<file path="config.mk">
export PLATFORM = ihp-sg13g2
export DESIGN_NAME = uart_parity_unit
export DESIGN_NICKNAME = d
export VERILOG_FILES = /design/src/rtl/uart_parity_unit.sv
export SDC_FILE = /design/constraint.sdc
export NUM_CORES = 1
export LEC_CHECK = 0
export BUFFER_PORTS_ARGS = -buffer_cell sg13g2_buf_4
export CAP_MARGIN = 20
export CELL_PAD_IN_SITES_DETAIL_PLACEMENT = 1
export CELL_PAD_IN_SITES_GLOBAL_PLACEMENT = 1
export CORE_AREA = 25 25 88 91
export DETAILED_ROUTE_END_ITERATION = 8
export DIE_AREA = 0 0 113 116
export HOLD_SLACK_MARGIN = 0.12
export PLACE_DENSITY = 0.86
export SYNTH_ARGS = -nofsm -noshare
export SYNTH_HDL_FRONTEND = slang
export SYNTH_SLANG_ARGS = --single-unit
</file>
<file path="constraint.sdc">
create_clock -name clk -period 2.16 [get_ports clk]
set_input_delay 0 -clock clk [delete_from_list [all_inputs] [get_ports clk]]
set_output_delay 0 -clock clk [all_outputs]
set_load 0.05 [all_outputs]
</file>
<file path="src/rtl/uart_parity_unit.sv">
// uart_parity_unit
//   Parametrised UART parity generator (TX, parallel word, one-cycle registered)
//   and bit-serial parity checker (RX, LSB first, then the parity bit).
//   Parity modes on cfg_mode: 0 none, 1 even, 2 odd, 3 mark, 4 space, 5..7 none.
//   Optional feature: define UART_PARITY_ERRCNT_EN to build the saturating
//   parity-error counter on err_count; otherwise err_count is tied to zero.
//   Reset is synchronous and active-low on rst.
module uart_parity_unit #(
    parameter int DATA_W   = 8,
    parameter int ERRCNT_W = 8
) (
    input  logic                clk,
    input  logic                rst,
    input  logic [2:0]          cfg_mode,
    input  logic                gen_valid,
    input  logic [DATA_W-1:0]   gen_data,
    output logic                gen_parity,
    output logic                gen_parity_valid,
    output logic                gen_parity_en,
    input  logic                chk_start,
    input  logic                chk_bit_valid,
    input  logic                chk_bit,
    output logic                chk_busy,
    output logic                chk_done,
    output logic                chk_err,
    output logic [ERRCNT_W-1:0] err_count
);

    localparam int CNT_W = $clog2(DATA_W + 1);
    localparam logic [CNT_W-1:0] LAST_BIT = CNT_W'(DATA_W - 1);

    localparam logic [2:0] MODE_EVEN  = 3'd1;
    localparam logic [2:0] MODE_ODD   = 3'd2;
    localparam logic [2:0] MODE_MARK  = 3'd3;
    localparam logic [2:0] MODE_SPACE = 3'd4;

    typedef enum logic [1:0] {
        ST_IDLE = 2'd0,
        ST_DATA = 2'd1,
        ST_PAR  = 2'd2,
        ST_DONE = 2'd3
    } chk_state_e;

    // True when the mode appends a parity bit to the frame.
    function automatic logic needs_parity(input logic [2:0] mode);
        return (mode == MODE_EVEN) || (mode == MODE_ODD) ||
               (mode == MODE_MARK) || (mode == MODE_SPACE);
    endfunction

    // Parity bit for a word whose XOR-reduction is 'x_xor'.
    function automatic logic parity_of(input logic [2:0] mode, input logic x_xor);
        logic p;
        case (mode)
            MODE_EVEN: p = x_xor;
            MODE_ODD:  p = ~x_xor;
            MODE_MARK: p = 1'b1;
            default:   p = 1'b0;   // space, none and the unused codes
        endcase
        return p;
    endfunction

    // ------------------------------------------------------------------
    // Generator
    // ------------------------------------------------------------------
    logic gen_parity_q;
    logic gen_parity_valid_q;
    logic gen_parity_en_q;

    // Register parity for every accepted word; valid pulses for one cycle, data holds.
    always_ff @(posedge clk) begin
        // NOTE: sequential state is written only with non-blocking assignments so
        // every flop samples the pre-edge values regardless of statement order.
        if (!rst) begin
            gen_parity_q       <= 1'b0;
            gen_parity_valid_q <= 1'b0;
            gen_parity_en_q    <= 1'b0;
        end else begin
            gen_parity_valid_q <= gen_valid;
            if (gen_valid) begin
                gen_parity_q    <= parity_of(cfg_mode, ^gen_data);
                gen_parity_en_q <= needs_parity(cfg_mode);
            end
        end
    end

    assign gen_parity       = gen_parity_q;
    assign gen_parity_valid = gen_parity_valid_q;
    assign gen_parity_en    = gen_parity_en_q;

    // ------------------------------------------------------------------
    // Checker
    // ------------------------------------------------------------------
    chk_state_e       state_q, state_d;
    logic             acc_q, acc_d;
    logic [CNT_W-1:0] cnt_q, cnt_d;
    logic [2:0]       mode_q, mode_d;
    logic             err_q, err_d;

    // Checker state register and per-frame context.
    always_ff @(posedge clk) begin
        if (!rst) begin
            state_q <= ST_IDLE;
            acc_q   <= 1'b0;
            cnt_q   <= '0;
            mode_q  <= 3'd0;
            err_q   <= 1'b0;
        end else begin
            state_q <= state_d;
            acc_q   <= acc_d;
            cnt_q   <= cnt_d;
            mode_q  <= mode_d;
            err_q   <= err_d;
        end
    end

    // Next-state logic: chk_start restarts a frame from any state and wins over a bit.
    always_comb begin
        // NOTE: every signal assigned here gets a default first, so no path
        // leaves one unassigned and no latch is inferred.
        state_d = state_q;
        acc_d   = acc_q;
        cnt_d   = cnt_q;
        mode_d  = mode_q;
        err_d   = err_q;

        if (chk_start) begin
            state_d = ST_DATA;
            acc_d   = 1'b0;
            cnt_d   = '0;
            mode_d  = cfg_mode;
            err_d   = 1'b0;
        end else begin
            case (state_q)
                ST_IDLE: begin
                    // bits outside a frame are dropped
                end
                ST_DATA: begin
                    if (chk_bit_valid) begin
                        acc_d = acc_q ^ chk_bit;
                        cnt_d = cnt_q + CNT_W'(1);
                        if (cnt_q == LAST_BIT) begin
                            state_d = needs_parity(mode_q) ? ST_PAR : ST_DONE;
                        end
                    end
                end
                ST_PAR: begin
                    if (chk_bit_valid) begin
                        err_d   = (chk_bit != parity_of(mode_q, acc_q));
                        state_d = ST_DONE;
                    end
                end
                ST_DONE: begin
                    state_d = ST_IDLE;
                end
                default: begin
                    state_d = ST_IDLE;
                end
            endcase
        end
    end

    assign chk_busy = (state_q == ST_DATA) || (state_q == ST_PAR);
    assign chk_done = (state_q == ST_DONE);
    assign chk_err  = err_q;

    // ------------------------------------------------------------------
    // Optional saturating parity-error counter
    // ------------------------------------------------------------------
`ifdef UART_PARITY_ERRCNT_EN
    logic [ERRCNT_W-1:0] err_count_q;

    // Count each completed frame that reported an error, sticking at all-ones.
    always_ff @(posedge clk) begin
        if (!rst) begin
            err_count_q <= '0;
        end else if ((state_q == ST_DONE) && err_q && (err_count_q != '1)) begin
            err_count_q <= err_count_q + ERRCNT_W'(1);
        end
    end

    assign err_count = err_count_q;
`else
    assign err_count = '0;
`endif

endmodule
</file>
<file path="ihp-sg13g2_excerpts/config.mk">
# From ihp-sg13g2/config.mk (excerpt)
# The design's config.mk overrides what is set with ?=.
export DONT_USE_CELLS += \
sg13g2_lgcp_1 \
sg13g2_sighold \
sg13g2_slgcp_1 \
sg13g2_dfrbp_2
export MIN_ROUTING_LAYER    ?= Metal2
export MAX_ROUTING_LAYER    ?= Metal5
</file>
<file path="ihp-sg13g2_excerpts/tech.lef">
# From ihp-sg13g2/lef/sg13g2_tech.lef (excerpt)
LAYER Metal2
  TYPE ROUTING ;
  DIRECTION VERTICAL ;
  PITCH 0.48 ;
  WIDTH 0.20 ;
END Metal2
LAYER Metal3
  TYPE ROUTING ;
  DIRECTION HORIZONTAL ;
  PITCH 0.42 ;
  WIDTH 0.20 ;
END Metal3
LAYER Metal4
  TYPE ROUTING ;
  DIRECTION VERTICAL ;
  PITCH 0.48 ;
  WIDTH 0.20 ;
END Metal4
LAYER Metal5
  TYPE ROUTING ;
  DIRECTION HORIZONTAL ;
  PITCH 0.42 ;
  WIDTH 0.20 ;
END Metal5
# From ihp-sg13g2/lef/sg13g2_stdcell.lef (excerpt)
SITE CoreSite
  CLASS CORE ;
  SIZE 0.48 BY 3.78 ;
END CoreSite
</file>
<file path="ihp-sg13g2_excerpts/setRC.tcl">
# From ihp-sg13g2/setRC.tcl (excerpt)
# Resistance in kohm and capacitance in pF, per um of wire. Final timing uses extracted values instead.
set_layer_rc -layer Metal2 -resistance 2.53519E-03 -capacitance 1.69121E-04
set_layer_rc -layer Metal3 -resistance 1.54329E-03 -capacitance 1.82832E-04
set_layer_rc -layer Metal4 -resistance 6.31424E-04 -capacitance 1.66454E-04
set_layer_rc -layer Metal5 -resistance 6.84051E-04 -capacitance 8.57431E-05
set_wire_rc -signal -resistance 2.07259E-03 -capacitance 1.73072E-04
set_wire_rc -clock -resistance 2.48603E-03 -capacitance 1.44812E-04
</file>
<file path="ihp-sg13g2_excerpts/cells.lib">
/* Excerpt of the cell library that the flow read, with its values unchanged. Cells: for some kinds
   of gate, the type with the most total area after synthesis of the first run. Some cells of the
   worst setup path after layout of the first run are included. Some of that path's arcs have their
   delay table, with only the index points near the path's slews and loads. Where several tables fit
   an arc's edges, the slowest sets its delay; tables that set no delay on this path are left out.
   The other tables are samples, cut to their first index points. Other cells, attributes and tables
   are omitted. */
/* ihp-sg13g2/lib/sg13g2_stdcell_typ_1p20V_25C.lib */
library (sg13g2_stdcell_typ_1p20V_25C) {
  delay_model : table_lookup;
  capacitive_load_unit (1,pf);
  leakage_power_unit : "1pW";
  time_unit : "1ns";
  voltage_unit : "1V";
  input_threshold_pct_fall : 50;
  input_threshold_pct_rise : 50;
  nom_temperature : 25;
  nom_voltage : 1.2;
  output_threshold_pct_fall : 50;
  output_threshold_pct_rise : 50;
  slew_lower_threshold_pct_fall : 20;
  slew_lower_threshold_pct_rise : 20;
  slew_upper_threshold_pct_fall : 80;
  slew_upper_threshold_pct_rise : 80;
  operating_conditions (sg13g2_stdcell_typ_1p20V_25C) {
    process : 1;
    temperature : 25;
    voltage : 1.2;
  }
  power_lut_template (POWER_7x7ds1) {
    variable_1 : input_transition_time;
    variable_2 : total_output_net_capacitance;
  }
  lu_table_template (TIMING_DELAY_7x7ds1) {
    variable_1 : input_net_transition;
    variable_2 : total_output_net_capacitance;
  }
  power_lut_template (passive_POWER_7x1ds1) {
    variable_1 : input_transition_time;
  }
  cell (sg13g2_a221oi_1) {
    area : 14.5152;
    pin (Y) {
      direction : "output";
      function : "!((A1*A2)+(B1*B2)+C1)";
      max_capacitance : 0.3;
      timing () {
        related_pin : "B2";
        timing_sense : negative_unate;
        timing_type : combinational;
        when : "(A1 * !A2 * B1 * !C1)";
        cell_rise (TIMING_DELAY_7x7ds1) {
          index_1 ("0.0186, 0.0966");
          index_2 ("0.001, 0.0234, 0.039");
          values ( \
            "0.107336, 0.3069, 0.444153", \
            "0.136267, 0.33759, 0.475176" \
          );
        }
      }
    }
    pin (A1) {
      direction : "input";
      capacitance : 0.00296655;
      rise_capacitance : 0.00294125;
      fall_capacitance : 0.00299185;
    }
    pin (A2) {
      direction : "input";
      capacitance : 0.00300247;
      rise_capacitance : 0.00305076;
      fall_capacitance : 0.00295419;
    }
    pin (B1) {
      direction : "input";
      capacitance : 0.00292453;
      rise_capacitance : 0.00291621;
      fall_capacitance : 0.00293285;
    }
    pin (B2) {
      direction : "input";
      capacitance : 0.00302059;
      rise_capacitance : 0.00308525;
      fall_capacitance : 0.00295594;
    }
    pin (C1) {
      direction : "input";
      capacitance : 0.0028559;
      rise_capacitance : 0.00293337;
      fall_capacitance : 0.00277843;
    }
  }
  cell (sg13g2_dfrbpq_1) {
    area : 48.9888;
    cell_leakage_power : 510.516;
    pin (Q) {
      direction : "output";
      function : "IQ";
      max_capacitance : 0.3;
      timing () {
        related_pin : "CLK";
        timing_sense : non_unate;
        timing_type : rising_edge;
        cell_rise (TIMING_DELAY_7x7ds1) {
          index_1 ("0.0186, 0.0966");
          index_2 ("0.001, 0.0234, 0.039");
          values ( \
            "0.156312, 0.221556, 0.264872", \
            "0.193883, 0.259702, 0.303134" \
          );
        }
      }
    }
    pin (CLK) {
      direction : "input";
      capacitance : 0.00276968;
      rise_capacitance : 0.00296935;
      fall_capacitance : 0.00253673;
      internal_power () {
        rise_power (passive_POWER_7x1ds1) {
          index_1 ("0.0186, 0.0966");
          values ( \
            "0.0110468, 0.0106605" \
          );
        }
      }
    }
    pin (D) {
      direction : "input";
      capacitance : 0.00141962;
      rise_capacitance : 0.00140953;
      fall_capacitance : 0.00142972;
    }
    pin (RESET_B) {
      direction : "input";
      capacitance : 0.00508666;
      rise_capacitance : 0.00509659;
      fall_capacitance : 0.00507838;
    }
    ff (IQ,IQN) {
      clear : "RESET_B'";
      clocked_on : "CLK";
      next_state : "D";
    }
  }
  cell (sg13g2_dlygate4sd3_1) {
    area : 16.3296;
    pin (X) {
      direction : "output";
      function : "A";
      max_capacitance : 0.3;
      timing () {
        related_pin : "A";
        timing_sense : positive_unate;
        timing_type : combinational;
        cell_rise (TIMING_DELAY_7x7ds1) {
          index_1 ("0.0966, 0.174, 0.3294");
          index_2 ("0.001, 0.0234, 0.039");
          values ( \
            "0.385669, 0.463611, 0.508373", \
            "0.415674, 0.493533, 0.53849", \
            "0.461351, 0.539393, 0.584227" \
          );
        }
      }
    }
    pin (A) {
      direction : "input";
      capacitance : 0.00150175;
      rise_capacitance : 0.00148316;
      fall_capacitance : 0.00152035;
    }
  }
  cell (sg13g2_mux2_1) {
    area : 18.144;
    cell_leakage_power : 246.339;
    pin (X) {
      direction : "output";
      function : "(!S*A0)+(S*A1)";
      max_capacitance : 0.3;
    }
    pin (A0) {
      direction : "input";
      capacitance : 0.00278055;
      rise_capacitance : 0.00282301;
      fall_capacitance : 0.00273808;
    }
    pin (A1) {
      direction : "input";
      capacitance : 0.00288461;
      rise_capacitance : 0.0029269;
      fall_capacitance : 0.00284232;
    }
    pin (S) {
      direction : "input";
      capacitance : 0.00505031;
      rise_capacitance : 0.00509659;
      fall_capacitance : 0.00500403;
    }
  }
  cell (sg13g2_nand2_1) {
    area : 7.2576;
    pin (Y) {
      direction : "output";
      function : "!(A*B)";
      max_capacitance : 0.3;
      timing () {
        related_pin : "A";
        timing_sense : negative_unate;
        timing_type : combinational;
        cell_fall (TIMING_DELAY_7x7ds1) {
          index_1 ("0.0186, 0.0966, 0.174");
          index_2 ("0.001, 0.0234, 0.039");
          values ( \
            "0.0301493, 0.124142, 0.187883", \
            "0.0529312, 0.165599, 0.230177", \
            "0.0657727, 0.201198, 0.27019" \
          );
        }
      }
    }
    pin (A) {
      direction : "input";
      capacitance : 0.00288593;
      rise_capacitance : 0.00292764;
      fall_capacitance : 0.00284422;
    }
    pin (B) {
      direction : "input";
      capacitance : 0.00297812;
      rise_capacitance : 0.00309603;
      fall_capacitance : 0.0028602;
    }
  }
  cell (sg13g2_nand4_1) {
    area : 10.8864;
    pin (Y) {
      direction : "output";
      function : "!(A*B*C*D)";
      max_capacitance : 0.3;
      timing () {
        related_pin : "C";
        timing_sense : negative_unate;
        timing_type : combinational;
        cell_fall (TIMING_DELAY_7x7ds1) {
          index_1 ("0.0966, 0.174");
          index_2 ("0.001, 0.0234, 0.039");
          values ( \
            "0.10484, 0.287102, 0.410026", \
            "0.122763, 0.31317, 0.436788" \
          );
        }
      }
    }
    pin (A) {
      direction : "input";
      capacitance : 0.00287103;
      rise_capacitance : 0.00290247;
      fall_capacitance : 0.00283958;
    }
    pin (B) {
      direction : "input";
      capacitance : 0.00301034;
      rise_capacitance : 0.00310698;
      fall_capacitance : 0.00291369;
    }
    pin (C) {
      direction : "input";
      capacitance : 0.00302907;
      rise_capacitance : 0.00313842;
      fall_capacitance : 0.00291972;
    }
    pin (D) {
      direction : "input";
      capacitance : 0.00299934;
      rise_capacitance : 0.00312127;
      fall_capacitance : 0.00287742;
    }
  }
  cell (sg13g2_nor2_1) {
    area : 7.2576;
    pin (Y) {
      direction : "output";
      function : "!(A+B)";
      max_capacitance : 0.3;
      timing () {
        related_pin : "B";
        timing_sense : negative_unate;
        timing_type : combinational;
        cell_rise (TIMING_DELAY_7x7ds1) {
          index_1 ("0.0186, 0.0966, 0.174");
          index_2 ("0.001, 0.0234");
          values ( \
            "0.0354437, 0.167884", \
            "0.0583183, 0.203188", \
            "0.0706742, 0.236449" \
          );
        }
      }
    }
    pin (A) {
      direction : "input";
      capacitance : 0.00304068;
      rise_capacitance : 0.00301218;
      fall_capacitance : 0.00306918;
    }
    pin (B) {
      direction : "input";
      capacitance : 0.00291906;
      rise_capacitance : 0.00299277;
      fall_capacitance : 0.00284534;
    }
  }
  cell (sg13g2_nor2b_1) {
    area : 9.072;
    pin (Y) {
      direction : "output";
      function : "!(A+!B_N)";
      max_capacitance : 0.3;
      timing () {
        related_pin : "A";
        timing_sense : negative_unate;
        timing_type : combinational;
        cell_fall (TIMING_DELAY_7x7ds1) {
          index_1 ("0.0186, 0.0966");
          index_2 ("0.001, 0.0234, 0.039");
          values ( \
            "0.0218649, 0.0737125, 0.108211", \
            "0.0430792, 0.119788, 0.157283" \
          );
        }
      }
    }
    pin (A) {
      direction : "input";
      capacitance : 0.00292348;
      rise_capacitance : 0.00299738;
      fall_capacitance : 0.00284958;
    }
    pin (B_N) {
      direction : "input";
      capacitance : 0.00226593;
      rise_capacitance : 0.00229613;
      fall_capacitance : 0.00223574;
    }
  }
  cell (sg13g2_xnor2_1) {
    area : 14.5152;
    cell_leakage_power : 194.767;
    pin (Y) {
      direction : "output";
      function : "!(A^B)";
      max_capacitance : 0.3;
      internal_power () {
        related_pin : "B";
        rise_power (POWER_7x7ds1) {
          index_1 ("0.0186, 0.0966, 0.174");
          index_2 ("0.001, 0.0234");
          values ( \
            "0.00795466, 0.0079216", \
            "0.00761747, 0.00777512", \
            "0.00762305, 0.00778906" \
          );
        }
      }
    }
    pin (A) {
      direction : "input";
      capacitance : 0.00562179;
      rise_capacitance : 0.00565498;
      fall_capacitance : 0.0055886;
    }
    pin (B) {
      direction : "input";
      capacitance : 0.00508831;
      rise_capacitance : 0.00510961;
      fall_capacitance : 0.00506701;
    }
  }
}
</file>
== Cells and area after synthesis of the first run, for the excerpt's cell types ==
Cells by type
  dfrbpq_1: count 14, total area 685.8 µm²
  xnor2_1: count 11, total area 159.7 µm²
  mux2_1: count 5, total area 90.7 µm²
  nor2_1: count 9, total area 65.3 µm²
  nand2_1: count 7, total area 50.8 µm²
  nor2b_1: count 3, total area 27.2 µm²
  a221oi_1: count 1, total area 14.5 µm²
  nand4_1: count 1, total area 10.9 µm²
  types not in the excerpt (13): count 33, total area 312.1 µm²
  total: count 84, total area 1417.0 µm²

== Slew, load and delay along the final worst setup path of the first run ==
With extracted wires. A load is pins plus wire; the timer also models wire resistance, so a delay can differ from the table's value at that load.
Launch
  kind: register -> register
  clock arrival at the launching flip-flop: 0.1612 ns
Arc by arc
  dfrbpq_1: pins CLK->Q, edges rise->rise, wire delay to the input 0.0000 ns, input slew 0.0691 ns, load 0.0183 pF, arc delay 0.2312 ns, output arrival 0.3924 ns
  nand2_1: pins A->Y, edges rise->fall, wire delay to the input 0.0000 ns, input slew 0.0819 ns, load 0.0048 pF, arc delay 0.0670 ns, output arrival 0.4594 ns
  nor2_1: pins B->Y, edges fall->rise, wire delay to the input 0.0000 ns, input slew 0.0489 ns, load 0.0166 pF, arc delay 0.1400 ns, output arrival 0.5994 ns
  nand4_1: pins C->Y, edges rise->fall, wire delay to the input 0.0003 ns, input slew 0.1531 ns, load 0.0036 pF, arc delay 0.1397 ns, output arrival 0.7394 ns
  a221oi_1: pins B2->Y, edges fall->rise, wire delay to the input 0.0000 ns, input slew 0.0880 ns, load 0.0040 pF, arc delay 0.1603 ns, output arrival 0.8997 ns
  dlygate4sd3_1: pins A->X, edges rise->rise, wire delay to the input 0.0000 ns, input slew 0.1208 ns, load 0.0046 pF, arc delay 0.4077 ns, output arrival 1.3074 ns
  nor2b_1: pins A->Y, edges rise->fall, wire delay to the input 0.0000 ns, input slew 0.0403 ns, load 0.0030 pF, arc delay 0.0331 ns, output arrival 1.3406 ns
At the end point
  arrival time: 1.3406 ns
  required time: 2.2230 ns
  setup slack: 0.8823 ns

==> metrics.md, run 1 <==
| Metric | Value |
|---|---|
| Status | `complete, no violations` |
| Post-synthesis cell area | `1420 sq um` |
| Fin crit share | `59.2%` |
| Area Growth Syn to Fin | `43.3%` |
| Seq/Total Area, Yosys | `48.4%` |
| IO Count | `31` |
| Chip width | `113 microns` |
| Syn Area/Cell | `16.9 sq um` |
| GRT Total Usage | `3.30%` |
| Number of global-route vias before repair | `692` |
| Clock-pin slew of the registers on the worst-case setup and hold paths | `0.07 ns` |
| Core box area | `4010 sq um` |
| Synthesis-stage register bit count | `14` |
| RSZ-0062 raised after global routing | `no` |
| CTS Buf Count | `3` |
| Fmax | `783 MHz` |
| Nets | `151` |
| Worst setup EP type | `register` |
| Worst path arrival time | `1.34 ns` |
| Reg2reg setup slack | `0.88 ns` |
| Site row count | `17` |
| Setup ws final | `0.882 ns` |
| First-pass GRT wire length | `4700 microns` |
| Pre-CTS setup slack | `1.22 ns` |
| Crit path time final | `1.28 ns` |
| Cells after Synth | `84` |
| Grt total ovfl | `0` |
| Hpwl dp | `2600 microns` |
| Final Max Tran Viols | `0` |
| Lkg Pwr | `125 nW` |
| Sequential Area | `686 sq um` |
| Max-fanout violation count | `0` |
| Initial Util | `35.3%` |
| CTS root buf | `buf_2` |
| Nature of the critical path startpoint | `register` |
| CTS tree | `built` |
| Die Y | `116 microns` |
| Hold slack | `0.304 ns` |
| Warnings, synthesis | `1` |
| Critical Path RT | `2.22 ns` |
| CP Max Fanout | `4` |
| TritonRoute pass-1 iters | `2` |
| Share of cells above drive strength 1 | `19.7%` |
| H-tree depth | `1` |
| Clock tree buffer depth | `2` |
| CTS Sinks | `14` |
| Port Buffers | `22` |
| DIE AREA | `13100 sq um` |
| Vias | `604` |
| Initial antenna violation count | `0` |
| Detail Route Antenna Nets | `0` |
| Max_cap viols | `0` |
| Drt via density | `4.58` |
| Wire per inst | `23.1 microns` |
| Final hold vios | `0` |
| Final number of setup-violating endpoints | `0` |
| Crit path kind | `register to register` |
| Drc violations | `0` |
| Multi-input gate area | `659 sq um` |
| Filler cells | `276` |
| Total Wirelength | `3060 microns` |
| Hold Crit Class | `register to register` |
| Tap cells | `0` |
| Antenna diode count | `0` |
| Largest net degree at the start of global routing | `9` |
| Netlist cell types | `21` |
| Relative slew slack | `91.5%` |
| Setup TNS | `0 ns` |
| Worst-margin pin slew | `0.214 ns` |
| Pwr dens | `264 nW/um^2` |
| Skew final | `0.00251 ns` |
| GP Congestion | `0.510` |
| Worst-Skew Late Latency | `0.16 ns` |
| Maximum vdd drop | `1.56 mV` |
| DRT iter0 DRCs | `57` |
-- flip-flops by register name (all words and copies together), names as in the netlist --
signal	cells
state_q	2
gen_parity	1
acc_q	1
gen_parity_en	1
chk_err	1
gen_parity_valid	1
mode_q	3
cnt_q	4
-- repair_timing --
| item | CTS | global route |
|---|---|---|
| hold buffers | 11 | 0 |
| endpoints found under the hold margin | 10 | 0 |
| setup buffers | 0 | 0 |
| gates resized for setup | 0 | 0 |
-- power by group --
part | internal [mW] | switching (mW)
sequential | 0.357 | 0.00370
combinational | 0.0533 | 0.0487
clock | 0.0279 | 0.0454
total | 0.438 | 0.0978
-- logic make-up after synthesis --
group,count (synthesis),synth area share (%)
AND/OR/NAND/NOR,35,21.3
XOR/XNOR,14,14.3
flip-flops,14,48.4
buffers and inverters,8,4.10
AO/OA/AOI/OAI,6,4.48
multiplexers,5,6.40
other,2,1.02
-- synth_stat cells (all sizes together) --
cell type	n	area share, %
nand3	2	1.3
a21o	1	0.90
and2	6	3.8
dfrbpq	14	48
nand2b	2	1.3
mux2	5	6.4
buf	8	4.1
and3	2	1.8
xnor2	11	11
a21oi	4	2.6
or2	1	0.64
nand4	1	0.77
xor2	3	3.1
tiehi	1	0.51
nand2	7	3.6
tielo	1	0.51
nor3	1	0.64
nor2b	4	2.8
nor2	9	4.6
a221oi	1	1.0
-- critical path, stage by stage, from the launching register on --
cell           delay [ns]
dfrbpq_1             0.23
nand2_1              0.07
nor2_1               0.14
nand4_1              0.14
a221oi_1             0.16
dlygate4sd3_1        0.41
nor2b_1              0.03
-- through the flow --
| stage | util [%] | area, sq um | power (mW) | std cells |
|---|---|---|---|---|
| final | 50.6 | 2030 | 0.536 | 132 |
| after global routing | 50.6 | 2030 | 0.557 | 132 |
| after CTS | 50.6 | 2030 | 0.540 | 132 |
| after detailed placement | 45.5 | 1820 | 0.457 | 118 |
| after global placement | 45.5 | 1820 | 0.454 | 118 |
| after floorplan | - | 1560 | 0.428 | 104 |
-- layer usage --
metal | track usage [%] | vias to the layer above | share of wire [%] | wire, microns
Metal4 | 0 | 0 | 0.26 | 8
Metal2 | 8.54 | 246 | 57 | 1750
Metal5 | 0 | - | 0 | 0
Metal1 | - | 354 | - | -
Metal3 | 4.98 | 4 | 43 | 1300
-- cell type report --
cell class                 count  share of cell area (%)
sequential                    14                    33.8
multi-input combinational     60                    32.4
timing repair buffer          33                    24.6
tie                           22                    7.86
clock buffer                   3                    1.34
-- path summary, 6_finish.rpt --
path | end | from | depth (start not counted)
min | chk_err | chk_err | 2
min reg2reg | chk_err | chk_err | 2
max reg2reg | state_q[0] | cnt_q[1] | 6
max | state_q[0] | cnt_q[1] | 6
-- cell usage in the layout, fill, tap and decap left out, types with 2 or more instances in the layout --
cell	instances
tiehi	14
nor2b_1	3
tielo	8
xnor2_1	11
mux2_1	5
and2_1	6
xor2_1	3
nor2_1	9
buf_2	3
nand2b_1	2
a21oi_1	4
dfrbpq_1	14
buf_4	22
and3_1	2
nand3_1	2
nand2_1	7
dlygate4sd3_1	11
Power figures use the tool's default switching activity.
==> inputs of run 2 (changes only) <==
--- a/config.mk
+++ b/config.mk
@@ -9,11 +9,11 @@
 export CAP_MARGIN = 20
 export CELL_PAD_IN_SITES_DETAIL_PLACEMENT = 1
 export CELL_PAD_IN_SITES_GLOBAL_PLACEMENT = 1
-export CORE_AREA = 25 25 88 91
+export CORE_MARGIN = 25
+export CORE_UTILIZATION = 34
 export DETAILED_ROUTE_END_ITERATION = 8
-export DIE_AREA = 0 0 113 116
 export HOLD_SLACK_MARGIN = 0.12
-export PLACE_DENSITY = 0.86
+export PLACE_DENSITY = 0.85
 export SYNTH_ARGS = -nofsm -noshare
 export SYNTH_HDL_FRONTEND = slang
 export SYNTH_SLANG_ARGS = --single-unit
==> constraint.sdc (replaced) <==
create_clock -name clk -period 1.12 [get_ports clk]
set_input_delay 0 -clock clk [delete_from_list [all_inputs] [get_ports clk]]
set_output_delay 0 -clock clk [all_outputs]
set_load 0.05 [all_outputs]
==> metrics.md, run 2 (synthesized netlist as in run 1, its figures left out) <==
| Metric | Value |
|---|---|
| TritonRoute pass-1 iters | `3` |
| CTS Buf Count | `3` |
| Lkg Pwr | `118 nW` |
| Area Growth Syn to Fin | `41.2%` |
| Status | `complete, no violations` |
| Critical Path RT | `1.18 ns` |
| Wire per inst | `24.5 microns` |
| Most frequent cells in the layout | `buf_4, dfrbpq_1, tiehi` |
| Largest regs | `cnt_q: 4 flops, mode_q: 3 flops, state_q: 2 flops` |
| Share of cells above drive strength 1 | `19.2%` |
| Max_cap viols | `0` |
| RSZ-0062 raised after global routing | `no` |
| GP Congestion | `0.537` |
| Hold slack | `0.294 ns` |
| Antenna diode count | `0` |
| Fmax | `944 MHz` |
| Clock tree buffer depth | `2` |
| Clock-pin slew of the registers on the worst-case setup and hold paths | `0.08 ns` |
| Nets | `149` |
| Nature of the critical path startpoint | `input pin` |
| Final number of setup-violating endpoints | `0` |
| Detail Route Antenna Nets | `0` |
| Worst setup EP type | `register` |
| Final hold vios | `0` |
| GRT Total Usage | `3.49%` |
| Max-fanout violation count | `0` |
| Slowest Stage Delay on Critical Path | `0.36 ns` |
| Total Wirelength | `3180 microns` |
| Die Y | `115 microns` |
| Most common library cell in the layout ignoring fill and taps | `buf_4` |
| Skew final | `0.00201 ns` |
| Pwr dens | `520 nW/um^2` |
| First-pass GRT wire length | `4920 microns` |
| Sequential Area | `686 sq um` |
| Drt via density | `4.58` |
| Setup ws final | `0.0602 ns` |
| Critical-path top delay cell | `dlygate4sd3_1` |
| Hpwl dp | `2610 microns` |
| Drc violations | `0` |
| Chip width | `115 microns` |
| Grt total ovfl | `0` |
| Core box area | `3860 sq um` |
| Filler cells | `259` |
| Vias | `595` |
| Port Buffers | `22` |
| CTS Sinks | `14` |
| Number of global-route vias before repair | `699` |
| IO Count | `31` |
| CTS root buf | `buf_2` |
| H-tree depth | `1` |
| Top cell by count, worst path | `dlygate4sd3_1` |
| Setup TNS | `0 ns` |
| Tap cells | `0` |
| Relative slew slack | `92.2%` |
| Multi-input gate area | `662 sq um` |
| CP Max Fanout | `3` |
| Worst-margin pin slew | `0.195 ns` |
| Final Max Tran Viols | `0` |
| DRT iter0 DRCs | `13` |
| Fin crit share | `94.6%` |
| CTS tree | `built` |
| Max FFs per register | `4` |
| Cell-by-cell trace of the critical path | `dlygate4sd3_1, buf_4, xnor2_1, mux2_1, and2_1, dlygate4sd3_1` |
| Pre-CTS setup slack | `0.194 ns` |
| Maximum vdd drop | `3.39 mV` |
| Initial Util | `36.7%` |
| Worst path arrival time | `1.12 ns` |
| Initial antenna violation count | `0` |
| Largest net degree at the start of global routing | `9` |
| Largest reg by FF count | `cnt_q` |
| Site row count | `16` |
| Hold Crit Class | `input pin to register` |
| Worst-Skew Late Latency | `0.17 ns` |
| Crit path time final | `1.06 ns` |
| Crit path kind | `input pin to register` |
| DIE AREA | `13100 sq um` |
run 2: cell count changes in the layout (fill, tap and decap cells not counted):
| cell | delta |
|---|---|
| buf_4 | -2 |
| dlygate4sd2_1 | +2 |
| dlygate4sd3_1 | -2 |
| nor2_1 | -1 |
| nor2_2 | +1 |
run 2: what timing repair did:
| item | CTS | global route |
|---|---|---|
| endpoints found under the hold margin | 10 | 0 |
| setup buffers | 0 | 0 |
| setup endpoints to repair | 0 | 1 |
| hold buffers | 11 | 0 |
| resized for setup | 0 | 3 |
run 2: metal layers:
| layer | up-vias | wire length (microns) | global-route usage [%] |
|---|---|---|---|
| Metal1 | 346 | - | - |
| Metal2 | 249 | 1780 | 9.23 |
| Metal3 | 0 | 1400 | 5.20 |
| Metal4 | 0 | 0 | 0 |
| Metal5 | - | 0 | 0 |
run 2: report_power, final:
part | switching (mW) | internal [mW]
sequential | 0.00774 | 0.687
combinational | 0.0960 | 0.101
clock | 0.0952 | 0.0541
run 2: final timing paths:
kind / start / end / slack, ns / depth (start not counted)
worst max-delay path: cfg_mode[2] / gen_parity_en / 0.06 / 6
worst min-delay path: cfg_mode[0] / mode_q[0] / 0.29 / 3
worst min register to register: chk_err / chk_err / 0.31 / 2
worst max register to register: state_q[0] / cnt_q[2] / 0.17 / 5
run 2: worst max-delay path: cells and delay by family:
family,cells,cell delay (ns)
simple gates,1,0.07
xor+xnor,1,0.10
mux,1,0.14
buf+inv,3,0.80
run 2: stage by stage:
step	utilization (%)	cells	power [mW]	cell area [sq um]
CTS	52.6	132	1.05	2030
finish	51.8	130	1.04	2000
global route	51.8	130	1.08	2000
global placement	47.2	118	0.877	1820
floorplan	-	104	0.825	1560
detailed placement	47.2	118	0.882	1820
run 2: layout make-up:
| class | count | share of cell area, % |
|---|---|---|
| flip-flops and latches | 14 | 34.3 |
| repair buffers | 31 | 23.3 |
| tie cells | 22 | 7.98 |
| clock buffers | 3 | 1.36 |
| multi-input cells | 60 | 33.1 |
==> inputs of run 3 (changes only) <==
--- a/config.mk
+++ b/config.mk
@@ -13,7 +13,8 @@
 export CORE_UTILIZATION = 34
 export DETAILED_ROUTE_END_ITERATION = 8
 export HOLD_SLACK_MARGIN = 0.12
-export PLACE_DENSITY = 0.85
+export PLACE_DENSITY = 0.74
+export RECOVER_POWER = 100
 export SYNTH_ARGS = -nofsm -noshare
 export SYNTH_HDL_FRONTEND = slang
 export SYNTH_SLANG_ARGS = --single-unit
==> metrics.md, run 3 (synthesized netlist as in run 1, its figures left out) <==
| Metric | Value |
|---|---|
| Drt via density | `4.70` |
| Placed cell count | `118` |
| Final hold vios | `0` |
| Slowest Stage Delay on Critical Path | `0.36 ns` |
| Wire per inst | `22.8 microns` |
| GRT Total Usage | `3.33%` |
| Cell-by-cell trace of the critical path | `dlygate4sd3_1, buf_4, nor2_2, xnor2_1, mux2_1, and2_1, dlygate4sd3_1` |
| Worst setup EP type | `register` |
| DIE AREA | `13100 sq um` |
| Worst path arrival time | `1.14 ns` |
| Most frequent cells in the layout | `dfrbpq_1, tiehi, buf_4` |
| Initial antenna violation count | `0` |
| Maximum vdd drop | `5.64 mV` |
| Fmax | `927 MHz` |
| CP startpoint | `cfg_mode[0]` |
| Clock-pin slew of the registers on the worst-case setup and hold paths | `0.08 ns` |
| Antenna diode count | `0` |
| Max_cap viols | `0` |
| Max-fanout violation count | `0` |
| Largest regs | `cnt_q: 4 flops, mode_q: 3 flops, state_q: 2 flops` |
| Worst-margin pin slew | `0.230 ns` |
| Relative slew slack | `90.8%` |
| Site row count | `16` |
| Core box area | `3860 sq um` |
| Clock tree buffer depth | `2` |
| Final Max Tran Viols | `0` |
| H-tree depth | `1` |
| Fin crit share | `96.3%` |
| Max FFs per register | `4` |
| Skew final | `0.00767 ns` |
| Worst setup endpoint | `gen_parity_en` |
| Top cell by count, worst path | `dlygate4sd3_1` |
| CTS Sinks | `14` |
| Hold Crit Class | `register to register` |
| Reg-to-Reg Start | `state_q[0]` |
| Hold path depth | `2` |
| Final number of setup-violating endpoints | `0` |
| Crit path kind | `input pin to register` |
| Vias | `611` |
| Die Y | `115 microns` |
| Hpwl dp | `2470 microns` |
| Drc violations | `0` |
| Worst-Skew Late Latency | `0.18 ns` |
| Worst min-delay path startpoint | `chk_err` |
| Largest net degree at the start of global routing | `9` |
| Largest reg by FF count | `cnt_q` |
| Status | `complete, no violations` |
| Pwr dens | `529 nW/um^2` |
| Number of global-route vias before repair | `687` |
| Port Buffers | `22` |
| CTS root buf | `buf_2` |
| Setup TNS | `0 ns` |
| Detail Route Antenna Nets | `0` |
| Path depth of the worst reg2reg path | `5` |
| Nature of the critical path startpoint | `input pin` |
| Critical-path top delay cell | `dlygate4sd3_1` |
| Reg2reg setup slack | `0.16 ns` |
| Area Growth Syn to Fin | `37.1%` |
| Tap cells | `0` |
| CTS Buf Count | `3` |
| RSZ-0062 raised after global routing | `no` |
| DRT iter0 DRCs | `11` |
| Nets | `149` |
| CP Max Fanout | `3` |
| Non-Filler Instances | `130` |
| Chip width | `115 microns` |
| Lkg Pwr | `121 nW` |
| First-pass GRT wire length | `4540 microns` |
| CTS tree | `built` |
| IO Count | `31` |
| TritonRoute pass-1 iters | `2` |
| Total Wirelength | `2970 microns` |
| Critical Path RT | `1.18 ns` |
| Crit path time final | `1.08 ns` |
| R2R Path End | `cnt_q[2]` |
| Grt total ovfl | `0` |
| Share of cells above drive strength 1 | `14.6%` |
| GP Congestion | `0.509` |
| Initial Util | `36.7%` |
==> run 3: cell types whose count changed in the layout (fill, tap and decap cells not counted), sizes merged <==
cell,delta
buf,+2
dlygate4sd2,-2
==> run 3: area by class of cell <==
cell class / instances / area, sq um
Fill cell: 262 / 1920
Sequential cell: 14 / 686
Multi-Input combinational cell: 60 / 662
Timing Repair Buffer: 31 / 408
Tie cell: 22 / 160
Clock buffer: 3 / 27.2
==> run 3: repair_timing <==
action	4_1_cts	5_1_grt
setup buffers	0	0
hold buffers	9	0
gates resized for setup	0	1
hold endpoints to repair	11	0
setup endpoints to repair	0	1
==> run 3: worst min-delay path by stage <==
stage / endpoint / slack [ns]
after global routing: chk_err / 0.33
after global placement: gen_parity_valid / 0.18
after floorplan: gen_parity_en / 0.09
after CTS: chk_err / 0.32
final: chk_err / 0.31
after detailed placement: gen_parity_en / 0.18
==> run 3: power by group <==
part	total (mW)	switching, mW	internal, mW
clock network	0.150	0.0960	0.0540
logic	0.184	0.0925	0.0911
registers	0.695	0.00692	0.688
total	1.03	0.195	0.833
==> run 3: routing by layer <==
layer | up-vias | GRT usage, % | wire [microns]
Metal3 | 0 | 5.54 | 1410
Metal5 | - | 0 | 0
Metal1 | 347 | - | -
Metal2 | 264 | 8.09 | 1560
Metal4 | 0 | 0 | 0
==> run 3: through the flow <==
step / area, sq um / power [mW] / setup slack (ns) / hold slack, ns / util, %
floorplan: 1560 / 0.825 / 0.299 / 0.0865 / -
global placement: 1820 / 0.878 / 0.252 / 0.177 / 47.2
detailed placement: 1820 / 0.880 / 0.190 / 0.181 / 47.2
CTS: 2000 / 1.04 / 0.0231 / 0.316 / 51.7
global route: 1940 / 1.08 / 0.0225 / 0.326 / 50.3
finish: 1940 / 1.03 / 0.0417 / 0.307 / 50.3
==> run 3: worst max-delay path: cells and delay by family <==
| family | cells | cell delay, ns |
|---|---|---|
| buf+inv | 3 | 0.80 |
| simple gates | 2 | 0.14 |
| mux | 1 | 0.10 |
| xor+xnor | 1 | 0.09 |
